==> config.mk <==
export PLATFORM = ihp-sg13g2
export DESIGN_NAME = ram_fifo_ctrl_flat
export DESIGN_NICKNAME = d
export VERILOG_FILES = /design/src/rtl/ram_fifo_ctrl_if.sv /design/src/rtl/ram_fifo_ctrl.sv /design/src/flat_wrapper.sv
export SDC_FILE = /design/constraint.sdc
export NUM_CORES = 1
export LEC_CHECK = 0
export BUFFER_PORTS_ARGS = -buffer_cell sg13g2_buf_4
export CELL_PAD_IN_SITES_DETAIL_PLACEMENT = 0
export CELL_PAD_IN_SITES_GLOBAL_PLACEMENT = 2
export CORE_MARGIN = 25
export CORE_UTILIZATION = 22
export DETAILED_ROUTE_END_ITERATION = 10
export HOLD_SLACK_MARGIN = 0.02
export PLACE_DENSITY = 0.89
export RECOVER_POWER = 25
export SYNTH_ARGS = -nofsm -noshare
export SYNTH_HDL_FRONTEND = slang
export SYNTH_SLANG_ARGS = --single-unit
==> constraint.sdc <==
create_clock -name clk -period 1.7 [get_ports clk]
set_input_delay 0.085 -clock clk [delete_from_list [all_inputs] [get_ports clk]]
set_output_delay 0.085 -clock clk [all_outputs]
set_load 0.05 [all_outputs]
==> src/rtl/ram_fifo_ctrl_if.sv <==
// ram_fifo_ctrl_if
// Requester-side handshake bundle for the RAM-backed FIFO controller.
//   master : requester (drives push, push_data, pop)
//   slave  : controller (drives acks, pop_valid/pop_data, status, error flags)
// Signals:
//   push/push_data/pop         write and read requests
//   push_ack/pop_ack           combinational accept strobes
//   pop_valid/pop_data         read return, one cycle after pop_ack
//   full/empty/count           occupancy status from the registered count
//   ovf/udf                    sticky overflow / underflow flags
interface ram_fifo_ctrl_if #(
  parameter int DW = 32
);
  logic          push;
  logic [DW-1:0] push_data;
  logic          pop;
  logic          push_ack;
  logic          pop_ack;
  logic          pop_valid;
  logic [DW-1:0] pop_data;
  logic          full;
  logic          empty;
  logic [5:0]    count;
  logic          ovf;
  logic          udf;

  modport master (
    output push, push_data, pop,
    input  push_ack, pop_ack, pop_valid, pop_data, full, empty, count, ovf, udf
  );

  modport slave (
    input  push, push_data, pop,
    output push_ack, pop_ack, pop_valid, pop_data, full, empty, count, ovf, udf
  );
endinterface

==> src/rtl/ram_fifo_ctrl.sv <==
// ram_fifo_ctrl
// 32-entry FIFO controller using an external 32x32 single-port RAM with a
// registered read port as storage. Turns push/pop requests into RAM
// cen/wen/addr/din cycles, tracks pointers and occupancy, returns popped
// words one cycle after the pop is accepted, and flags overflow/underflow.
// Ports:
//   clk       system clock, all state updates on posedge
//   reset     synchronous active-high reset
//   fif       requester handshake (ram_fifo_ctrl_if.slave)
//   ram_cen   RAM chip enable      (combinational)
//   ram_wen   RAM write enable     (combinational)
//   ram_addr  RAM address          (combinational)
//   ram_din   RAM write data       (combinational)
//   ram_dout  RAM registered read data
// Build option:
//   RAM_FIFO_HOLD_EN  when defined, a hold register keeps the last popped
//                     word on pop_data outside pop_valid cycles.
module ram_fifo_ctrl #(
  parameter int DEPTH = 32,
  parameter int DW    = 32
) (
  input  logic              clk,
  input  logic              reset,
  ram_fifo_ctrl_if.slave    fif,
  output logic              ram_cen,
  output logic              ram_wen,
  output logic [4:0]        ram_addr,
  output logic [DW-1:0]     ram_din,
  input  logic [DW-1:0]     ram_dout
);

  localparam logic [5:0] DEPTH_C = 6'(DEPTH);

  logic [4:0]    wr_ptr_r;
  logic [4:0]    rd_ptr_r;
  logic [5:0]    count_r;
  logic          pop_valid_r;
  logic          ovf_r;
  logic          udf_r;
  logic          full_s;
  logic          empty_s;
  logic          pop_ack_s;
  logic          push_ack_s;

  // Status comes from the registered count only; pointers may be equal in
  // both the full and the empty case.
  assign full_s  = (count_r == DEPTH_C);
  assign empty_s = (count_r == 6'd0);

  // One RAM port: a pop wins, a simultaneous push must be retried.
  assign pop_ack_s  = fif.pop & ~empty_s;
  assign push_ack_s = fif.push & ~full_s & ~pop_ack_s;

  // RAM command decode; bus is parked at zero when no access is made.
  always_comb begin
    ram_cen  = 1'b0;
    ram_wen  = 1'b0;
    ram_addr = 5'd0;
    ram_din  = '0;
    if (pop_ack_s) begin
      ram_cen  = 1'b1;
      ram_addr = rd_ptr_r;
    end else if (push_ack_s) begin
      ram_cen  = 1'b1;
      ram_wen  = 1'b1;
      ram_addr = wr_ptr_r;
      ram_din  = fif.push_data;
    end else begin
      ram_cen  = 1'b0;
    end
  end

  // Pointer, occupancy, read-valid and sticky error flag state.
  always_ff @(posedge clk) begin
    if (reset) begin
      wr_ptr_r    <= 5'd0;
      rd_ptr_r    <= 5'd0;
      count_r     <= 6'd0;
      pop_valid_r <= 1'b0;
      ovf_r       <= 1'b0;
      udf_r       <= 1'b0;
    end else begin
      // pop_ack and push_ack are mutually exclusive by construction.
      if (pop_ack_s) begin
        rd_ptr_r <= rd_ptr_r + 5'd1;
        count_r  <= count_r - 6'd1;
      end else if (push_ack_s) begin
        wr_ptr_r <= wr_ptr_r + 5'd1;
        count_r  <= count_r + 6'd1;
      end
      pop_valid_r <= pop_ack_s;
      ovf_r       <= ovf_r | (fif.push & full_s);
      udf_r       <= udf_r | (fif.pop & empty_s);
    end
  end

`ifdef RAM_FIFO_HOLD_EN
  logic [DW-1:0] hold_r;

  // Capture each returned word so it stays visible until the next pop completes.
  always_ff @(posedge clk) begin
    if (reset) begin
      hold_r <= '0;
    end else if (pop_valid_r) begin
      hold_r <= ram_dout;
    end
  end

  assign fif.pop_data = pop_valid_r ? ram_dout : hold_r;
`else
  assign fif.pop_data = ram_dout;
`endif

  assign fif.push_ack  = push_ack_s;
  assign fif.pop_ack   = pop_ack_s;
  assign fif.pop_valid = pop_valid_r;
  assign fif.full      = full_s;
  assign fif.empty     = empty_s;
  assign fif.count     = count_r;
  assign fif.ovf       = ovf_r;
  assign fif.udf       = udf_r;

endmodule

==> src/flat_wrapper.sv <==
// flat-port wrapper written by rule: the top's interface ports become plain ports
module ram_fifo_ctrl_flat 
#(
  parameter int DEPTH = 32,
  parameter int DW    = 32
)
  (clk, reset, ram_cen, ram_wen, ram_addr, ram_din, ram_dout, fif_push, fif_push_data, fif_pop, fif_push_ack, fif_pop_ack, fif_pop_valid, fif_pop_data, fif_full, fif_empty, fif_count, fif_ovf, fif_udf);
  ram_fifo_ctrl_if #(.DW(DW)) fif_i ();
  input  logic clk;
  input  logic reset;
  output logic ram_cen;
  output logic ram_wen;
  output logic [4:0] ram_addr;
  output logic [DW-1:0] ram_din;
  input  logic [DW-1:0] ram_dout;
  input wire logic [$bits(fif_i.push)-1:0] fif_push;
  input wire logic [$bits(fif_i.push_data)-1:0] fif_push_data;
  input wire logic [$bits(fif_i.pop)-1:0] fif_pop;
  output wire logic [$bits(fif_i.push_ack)-1:0] fif_push_ack;
  output wire logic [$bits(fif_i.pop_ack)-1:0] fif_pop_ack;
  output wire logic [$bits(fif_i.pop_valid)-1:0] fif_pop_valid;
  output wire logic [$bits(fif_i.pop_data)-1:0] fif_pop_data;
  output wire logic [$bits(fif_i.full)-1:0] fif_full;
  output wire logic [$bits(fif_i.empty)-1:0] fif_empty;
  output wire logic [$bits(fif_i.count)-1:0] fif_count;
  output wire logic [$bits(fif_i.ovf)-1:0] fif_ovf;
  output wire logic [$bits(fif_i.udf)-1:0] fif_udf;
  assign fif_i.push = fif_push;
  assign fif_i.push_data = fif_push_data;
  assign fif_i.pop = fif_pop;
  assign fif_push_ack = fif_i.push_ack;
  assign fif_pop_ack = fif_i.pop_ack;
  assign fif_pop_valid = fif_i.pop_valid;
  assign fif_pop_data = fif_i.pop_data;
  assign fif_full = fif_i.full;
  assign fif_empty = fif_i.empty;
  assign fif_count = fif_i.count;
  assign fif_ovf = fif_i.ovf;
  assign fif_udf = fif_i.udf;
  ram_fifo_ctrl #(.DEPTH(DEPTH), .DW(DW)) u_core (.clk(clk), .reset(reset), .fif(fif_i), .ram_cen(ram_cen), .ram_wen(ram_wen), .ram_addr(ram_addr), .ram_din(ram_din), .ram_dout(ram_dout));
endmodule
# Word level (Yosys, flattened, before mapping)
# Index checks and enable logic that the tools add are counted.
# totals
ff_bits,19
latch_bits,0
mem_bits_rw,0
mem_bits_ro,0
in_bits,68
output_inout_bits,84
wordCells,33
mem_count,0
# op_classes
addsub,4
n_mul,0
div,0
magnitude_cmp,0
eq_ne,1
shift,0
muxes,9
bitwise_logic,10
reduce_logical,3
# op_table
operator,n
$mux W32,2
$mux W6,2
$add A5 B1 Y5 const B,2
$mux W5,2
$add A6 B1 Y6 const B,1
$eq A6 B6 Y1 const B,1
$logic_not A6 Y1,1
$sub A6 B1 Y6 const B,1
$and A1 B1 Y1,5
$mux W1,3
$not A1 Y1,3
$or A1 B1 Y1,2
$reduce_and A2 Y1,1
$reduce_bool A2 Y1,1

# Logic depth before layout (Yosys ltp)
# Gate-level depths: netlist of run 1.
# logic_depth
ltp_word,7
depth_mapped,7
depth_no_buf,6

# Worst setup path before layout of run 1
# Ideal clock, no wire load.
# synth_path
kind,reg2out
from,"reg u_core.count_r[1], in the netlist u_core.fif.count[1]"
to,out ram_din[22]
arrival_time_ns,1.278
required_time_ns,1.615
path_slack_ns,0.337
path_stages_with_launch,6
n_path_buf,1
cell_sequence,dfrbpq_1 -> or3_1 -> o21ai_1 -> and3_2 -> buf_2 -> and2_1
# synth_between
elab_chain_len,7
elab_cells_between_ends,10
cone_classes,eq/ne (1); mux (2); bitwise (6); reduce/logical (1)
# synth_rtl
element,line,rtl
from (decl),ram_fifo_ctrl.sv:36,logic [5:0] count_r;
from (signal assigned),ram_fifo_ctrl.sv:86,count_r <= count_r - 6'd1;
from (signal assigned),ram_fifo_ctrl.sv:89,count_r <= count_r + 6'd1;
$logic_not A6 Y1,ram_fifo_ctrl.sv:48,assign empty_s = (count_r == 6'd0);
$not A1 Y1,ram_fifo_ctrl.sv:51,assign pop_ack_s = fif.pop & ~empty_s;
$and A1 B1 Y1,ram_fifo_ctrl.sv:51,
$not A1 Y1 (no source line),-,
$and A1 B1 Y1 *,ram_fifo_ctrl.sv:52,assign push_ack_s = fif.push & ~full_s & ~pop_ack_s;
named net fif_push_ack,flat_wrapper.sv:19,output wire logic [$bits(fif_i.push_ack)-1:0] fif_push_ack;
$mux W32 *,ram_fifo_ctrl.sv:63,end else if (push_ack_s) begin
$mux W32 *,ram_fifo_ctrl.sv:60,if (pop_ack_s) begin
to (decl),flat_wrapper.sv:14,output logic [DW-1:0] ram_din;
# The timed path passes the listed nets; every way through them passes the cells marked *.

# Final worst setup path of run 1
# layout_path
from,"reg u_core.count_r[0], in the netlist u_core.fif.count[0]"
to,out ram_din[30]
# layout_between
elab_chain_len,7
elab_cells_between_ends,10
cone_classes,eq/ne (1); mux (2); bitwise (6); reduce/logical (1)
# layout_rtl
element,line
$logic_not A6 Y1,ram_fifo_ctrl.sv:48
$not A1 Y1,ram_fifo_ctrl.sv:51
$and A1 B1 Y1,ram_fifo_ctrl.sv:51
$not A1 Y1 (no source line),-
$and A1 B1 Y1,ram_fifo_ctrl.sv:52
$mux W32,ram_fifo_ctrl.sv:63
$mux W32 *,ram_fifo_ctrl.sv:60
# Mark *: on every way between the ends. The rest lies on a longest branch, timed or not.

==> key figures, run 1 <==
Layout
  • Layout overhead on the synthesized area: 45.62%
  • Storage cell area: 930.8 sq um
  • Layout filler cell count: 776
  • Final cell area excluding filler cells: 3834 sq um
  • Number of nets in the layout: 351
  • Share of layout cells above drive strength 1: 34.75%
  • ANT cells: 0
  • Area of the multi-input gates: 1236 sq um

Drt
  • Detailed router's first-iteration violation count: 39
  • Avg Vias per Cell: 5.202
  • ANT nets after route: 0
  • Detailed-route via count: 1467
  • Detailed Routing Iterations Pass 1: 4
  • Detail-routed net length per standard cell: 26.24 um
  • Remaining design rule violation count: 0
  • Wire length after detailed routing: 7401 um

Clocking
  • Number of buffers inserted for hold repair after clock tree synthesis: 0
  • Insertion delay to the later sink of the worst-skew pair: 0.19 ns
  • Clock H-tree levels: 2
  • CTS tree: built
  • # clock sinks: 19
  • Reg clk slew, reported paths: 0.04 ns
  • CTS buffer count: 5
  • Clock buffer depth: 2
  • Buffer cell driving the clock tree root: buf_4

STA
  • Pin slew with the least headroom to its limit: 0.2707 ns
  • Number of failing hold endpoints at the final stage: 0
  • Hold Worst Slack: 0.03171 ns
  • Slew HR: 89.21%
  • Post-route fraction of the period consumed by the critical path: 90.66%
  • Worst Clk Skew: 0.003903 ns
  • Number of max-fanout violations in the final report: 0
  • Min setup slack post-route: 0.1588 ns
  • Highest attainable clock frequency: 648.8 MHz
  • Min cycle time layout: 1.541 ns
  • Final setup violating endpoints: 0
  • Slew Limit Fails: 0

Pwr
  • Highest ir drop seen on vdd: 8.628 mV
  • Net switching power figure: 0.001068 W
  • Cell-internal power: 0.001409 W
  • Sequential Power Share: 32.8%
  • Leakage component of the power: 501.8 nW
  • Share of power burned in the clock network: 8.6%
  • Switch share: 43.12%
  • P per Cell Area: 646.3 nW/um^2
  • Part of the power in combinational logic: 58.6%

Synthesis
  • Distinct cells, synth: 31
  • Post-synthesis cell type with the largest combined area: dfrbpq_1
  • Post-synthesis sequential element count: 19
  • Number of standard cells after synthesis: 196
  • Sequential cell area fraction in the yosys report: 35.36%
  • Mean instance size in the synthesized netlist: 13.43 sq um
  • Fraction of synthesized cell area taken by the top area cell type: 35.36%
  • Number of warnings reported in the yosys synthesis log: 1
  • Cell area after synthesis: 2633 sq um
  • Biggest area contributors in the synthesized netlist: dfrbpq_1 (35%), and2_1 (12%), buf_1 (9.6%)

Worst setup path
  • Start of the worst register-to-register path: u_core.fif.count[3]
  • Max incr delay on CP: 0.24 ns
  • CP top delay family: simple AND/OR/NAND/NOR gates
  • Worst Setup Path Type: register to output port
  • Worst setup startpoint: u_core.fif.count[0]
  • Buffers plus inverters on the worst setup path: 3
  • Critical path, cell by cell: or3_1, o21ai_1, and3_2, buf_1, buf_1, and2_1, buf_4
  • Arrival time reported for the critical path endpoint: 1.46 ns
  • Kind of capture point of the worst setup path: output port
  • Worst path most repeated cell: buf_1
  • Nature of the critical path startpoint: register
  • Master of the slowest instance on the critical path: dfrbpq_1
  • Worst Path Required: 1.62 ns
  • Largest fanout on the critical path: 8

Global routing
  • Antenna violations before repair: 0
  • Global route total overflow: 0
  • Maximum number of pins on one net before global-route repair: 9
  • Vias in the first global route: 1569
  • Overall fraction of global-route tracks in use: 3.917%
  • Wire length of the first global-routing pass: 11060 um

Floorplan
  • Initial core utilization: 22.93%
  • Tap cell count: 0
  • Die outline area: 25410 sq um
  • Ports: 152
  • Vertical die dimension: 159.4 um
  • Area of the placeable core: 11480 sq um
  • Horizontal die dimension: 159.4 um
  • Number of cell rows: 28

Place
  • Global placer's final weighted congestion: 0.5836
  • Post-Place Cell Area: 3732 sq um
  • DP Wirelength: 6440 um
  • IO buf count: 87
  • Worst setup slack before clock tree synthesis: 0.2844 ns

Hold path
  • Startpoint of the lowest-slack hold path: reset
  • Hold crit path type: input pin to register

Run status
  • Outcome: finished, final reports clean

Flow run
  • # Max-Cap Violations: 0
kinds of logic after synthesis:
family	count (synthesis)	synth area share, %
AND/OR/NAND/NOR	88	30.46
other	1	0.2757
XOR/XNOR	13	7.168
flip-flops	19	35.36
buffers and inverters	53	17.44
AO/OA/AOI/OAI	21	8.606
multiplexers	1	0.6892
path summary, 6_finish.rpt:
check	slack (ns)	cells after the start	endpoint
max	0.16	7	ram_din[30]
min	0.03	2	u_core.rd_ptr_r[0]
max reg2reg	0.39	7	u_core.rd_ptr_r[4]
min reg2reg	0.29	2	u_core.fif.ovf
flip-flops by register name, summed over array words and instances (netlist names):
name / cells
u_core.fif.count: 6
u_core.fif.pop_valid: 1
u_core.rd_ptr_r: 5
u_core.fif.udf: 1
u_core.fif.ovf: 1
u_core.wr_ptr_r: 5
power by group through the flow:
stage,sequential [W],clock (W),combinational (W)
after floorplan,0.000908,0,0.000971
after global placement,0.000816,0,0.00146
after detailed placement,0.000820,0,0.00146
after CTS,0.000812,0.000225,0.00146
after global routing,0.000824,0.000244,0.00156
final,0.000812,0.000214,0.00145
metal layers:
layer	track usage, %	wire, um
Metal5	0	0
Metal3	7.492	3921
Metal4	0.1749	120
Metal2	8.027	3358
area by class of cell:
| cell class | instances | share of cell area (%) |
|---|---|---|
| timing repair buffer | 105 | 36.44 |
| multi-input combinational | 123 | 32.23 |
| sequential | 19 | 24.28 |
| tie | 19 | 3.597 |
| clock buffer | 5 | 1.893 |
| inverter | 10 | 1.420 |
| clock inverter | 1 | 0.1420 |
synthesized netlist by cell type:
cell,number
or3_1,2
a22oi_1,7
nor3_1,6
dfrbpq_1,19
nand3_1,5
or2_1,2
and3_2,1
buf_2,2
nor3_2,2
and2_1,35
nor4_1,2
nand4_1,4
buf_4,1
xor2_1,6
a21o_1,2
buf_8,5
o21ai_1,2
a221oi_1,2
buf_1,35
inv_1,10
a21oi_1,7
nand3b_1,1
nand2b_1,2
mux2_1,1
nor2_1,19
nor2b_1,2
or4_1,1
a21oi_2,1
nand2_1,4
tiehi,1
xnor2_1,7
cells in the final DEF, fill, tap and decap left out, types with 4 or more instances in the layout:
master and count:
buf_4 92, and2_1 35, nor2_1 19, dfrbpq_1 19
tiehi 19, buf_1 16, inv_1 11, a22oi_1 7
a21oi_1 7, xnor2_1 7, nor3_1 6, xor2_1 6
nand3_1 5, nand4_1 4, nand2_1 4
worst reg2reg max path, stage delays in order (launching register included):
cell and delay [ns]:
dfrbpq_1 0.24, buf_1 0.13, nor3_1 0.24, a21oi_2 0.17, buf_1 0.18, nand4_1 0.09, xor2_1 0.11, nor2_1 0.04
stage by stage:
step	instances	power (W)	util (%)	setup TNS, ns
global placement	273	0.002277	32.51	0
finish	282	0.002478	33.39	0
floorplan	214	0.001879	-	0
CTS	279	0.002497	33.19	0
global route	282	0.002628	33.39	-0.0002609
detailed placement	273	0.002275	32.51	0
what timing repair did:
action / 4_1_cts / 5_1_grt
setup endpoints to repair: 0 / 15
setup buffers: 0 / 3
gates resized for setup: 0 / 1
Power figures use the tool's default switching activity.
==> run 2, diff against run 1 <==
--- a/config.mk
+++ b/config.mk
@@ -8,6 +8,7 @@
 export BUFFER_PORTS_ARGS = -buffer_cell sg13g2_buf_4
 export CELL_PAD_IN_SITES_DETAIL_PLACEMENT = 0
 export CELL_PAD_IN_SITES_GLOBAL_PLACEMENT = 2
+export CORE_ASPECT_RATIO = 1.5
 export CORE_MARGIN = 25
 export CORE_UTILIZATION = 22
 export DETAILED_ROUTE_END_ITERATION = 10
==> key figures, run 2 (synthesis gave the netlist of run 1 again) <==
STA
  • Final setup violating endpoints: 0 (unchanged)
  • Worst Clk Skew: 0.005923 ns (was 0.003903 ns)
  • Post-route fraction of the period consumed by the critical path: 86.77% (was 90.66%)
  • Summed negative setup slack over all endpoints: 0 ns (unchanged)
  • Highest attainable clock frequency: 677.9 MHz (was 648.8 MHz)
  • RSZ-0062 raised after global routing: no
  • Slew Limit Fails: 0 (unchanged)
  • Number of max-fanout violations in the final report: 0 (unchanged)
  • Slew HR: 88.08% (was 89.21%)
  • Min setup slack post-route: 0.2249 ns (was 0.1588 ns)
  • Min cycle time layout: 1.475 ns (was 1.541 ns)
  • Pin slew with the least headroom to its limit: 0.2989 ns (was 0.2707 ns)
  • Number of failing hold endpoints at the final stage: 0 (unchanged)

Clocking
  • Post-CTS setup repair buffer count: 0 (unchanged)
  • # clock sinks: 19 (unchanged)
  • Cts repair resizes: 0 (unchanged)
  • CTS tree: built (unchanged)
  • Clock H-tree levels: 2 (unchanged)
  • Insertion delay to the later sink of the worst-skew pair: 0.19 ns (about the same)
  • Buffer cell driving the clock tree root: buf_4 (unchanged)
  • CTS buffer count: 5 (unchanged)
  • Clock buffer depth: 2 (unchanged)
  • Reg clk slew, reported paths: 0.04 ns (about the same)
  • Number of buffers inserted for hold repair after clock tree synthesis: 0 (unchanged)

Global routing
  • Vias in the first global route: 1505 (was 1569)
  • Maximum number of pins on one net before global-route repair: 9 (unchanged)
  • Wire length of the first global-routing pass: 11290 um (was 11060 um)
  • Antenna violations before repair: 0 (unchanged)
  • Overall fraction of global-route tracks in use: 4.049% (was 3.917%)
  • Global route total overflow: 0 (unchanged)

Drt
  • Detail-routed net length per standard cell: 27.33 um (was 26.24 um)
  • Wire length after detailed routing: 7599 um (was 7401 um)
  • Remaining design rule violation count: 0 (unchanged)
  • WL Metal2: 4680 um (was 3358 um)
  • Highest routing layer actually used: Metal4 (unchanged)
  • Detailed Routing Iterations Pass 1: 4 (unchanged)
  • Avg Vias per Cell: 5.112 (was 5.202)
  • ANT nets after route: 0 (unchanged)
  • Detailed router's first-iteration violation count: 109 (was 39)
  • Metal4 wire length: 70 um (was 120 um)
  • Detailed-route via count: 1421 (was 1467)
  • WL Metal3: 2848 um (was 3921 um)

Worst setup path
  • Largest fanout on the critical path: 8 (unchanged)
  • CP top delay family: simple AND/OR/NAND/NOR gates (unchanged)
  • Buffers plus inverters on the worst setup path: 2 (was 3)
  • Max incr delay on CP: 0.25 ns (was 0.24 ns)
  • Kind of capture point of the worst setup path: output port (unchanged)
  • Worst Path Required: 1.62 ns (about the same)
  • Critical path, cell by cell: or3_1, o21ai_1, and3_2, buf_1, and2_1, buf_4 (was or3_1, o21ai_1, and3_2, buf_1, buf_1, and2_1, buf_4)
  • Master of the slowest instance on the critical path: dfrbpq_1 (unchanged)
  • Nature of the critical path startpoint: register (unchanged)
  • Arrival time reported for the critical path endpoint: 1.39 ns (was 1.46 ns)
  • Worst Setup Path Type: register to output port (unchanged)

Layout
  • Largest register FFs: 6 (unchanged)
  • Layout overhead on the synthesized area: 44.38% (was 45.62%)
  • Number of nets in the layout: 347 (was 351)
  • Top library cells by usage in the layout, fill and taps aside: buf_4 (92), and2_1 (35), nor2_1 (19), dfrbpq_1 (19), tiehi (19) (unchanged)
  • Non-filler cells in the finished layout: 278 (was 282)
  • Area of the multi-input gates: 1236 sq um (unchanged)
  • ANT cells: 0 (unchanged)
  • Storage cell area: 930.8 sq um (unchanged)
  • Most common cell after layout, fill and taps aside: buf_4 (unchanged)
  • Share of layout cells above drive strength 1: 34.53% (was 34.75%)
  • Layout filler cell count: 809 (was 776)
  • Fraction of the core area covered by cells at the end of the flow: 32.36% (was 33.39%)

Place
  • Worst setup slack before clock tree synthesis: 0.4234 ns (was 0.2844 ns)
  • Global placer's final weighted congestion: 0.5618 (was 0.5836)
  • DP Wirelength: 6642 um (was 6440 um)
  • IO buf count: 87 (unchanged)
  • Post-placement cell count: 272 (was 273)

Floorplan
  • Number of cell rows: 35 (was 28)
  • Initial core utilization: 22.41% (was 22.93%)
  • Tap cell count: 0 (unchanged)
  • Ports: 152 (unchanged)
  • Die outline area: 25630 sq um (was 25410 sq um)
  • Vertical die dimension: 184.0 um (was 159.4 um)
  • Area of the placeable core: 11750 sq um (was 11480 sq um)
  • Horizontal die dimension: 139.3 um (was 159.4 um)

Pwr
  • Highest ir drop seen on vdd: 8.398 mV (was 8.628 mV)
  • Total power: 0.002464 W (was 0.002478 W)
  • Leakage component of the power: 520.6 nW (was 501.8 nW)
  • P per Cell Area: 648.3 nW/um^2 (was 646.3 nW/um^2)

Run status
  • Outcome: finished, final reports clean (unchanged)

Flow run
  • # Max-Cap Violations: 0 (unchanged)

Hold path
  • Hold crit path type: input pin to register (unchanged)
-- run 2: layout make-up --
| cell class | instances | area share [%] |
|---|---|---|
| timing repair buffer | 101 | 35.90 |
| multi-input combinational | 123 | 32.51 |
| sequential | 19 | 24.49 |
| tie | 19 | 3.628 |
| clock buffer | 5 | 1.909 |
| inverter | 10 | 1.432 |
| clock inverter | 1 | 0.1432 |
-- run 2: final timing paths --
check                      start                  end  slack, ns  cells after the start
max          u_core.fif.count[2]          ram_din[18]       0.22                      6
min                        reset  u_core.fif.count[4]       0.05                      2
max reg2reg  u_core.fif.count[2]  u_core.fif.count[5]       0.44                      5
min reg2reg       u_core.fif.ovf       u_core.fif.ovf       0.29                      2
-- run 2: report_power, final --
part | internal (W) | total [W] | switching (W)
logic | 0.000551 | 0.00144 | 0.000889
clock network | 0.000110 | 0.000212 | 0.000101
registers | 0.000738 | 0.000813 | 0.0000747
total | 0.00140 | 0.00246 | 0.00107
-- run 2: routing by layer --
| metal | vias up | track usage, % |
|---|---|---|
| Metal1 | 766 | - |
| Metal5 | - | 0 |
| Metal4 | 0 | 0.1786 |
| Metal2 | 633 | 11.06 |
| Metal3 | 22 | 5.626 |
-- run 2: through the flow --
stage | cell area [sq um] | hold WS, ns
floorplan | 2763 | 0.2418
global placement | 3723 | 0.1702
detailed placement | 3723 | 0.1702
CTS | 3801 | 0.04444
global route | 3801 | 0.04144
finish | 3801 | 0.05041
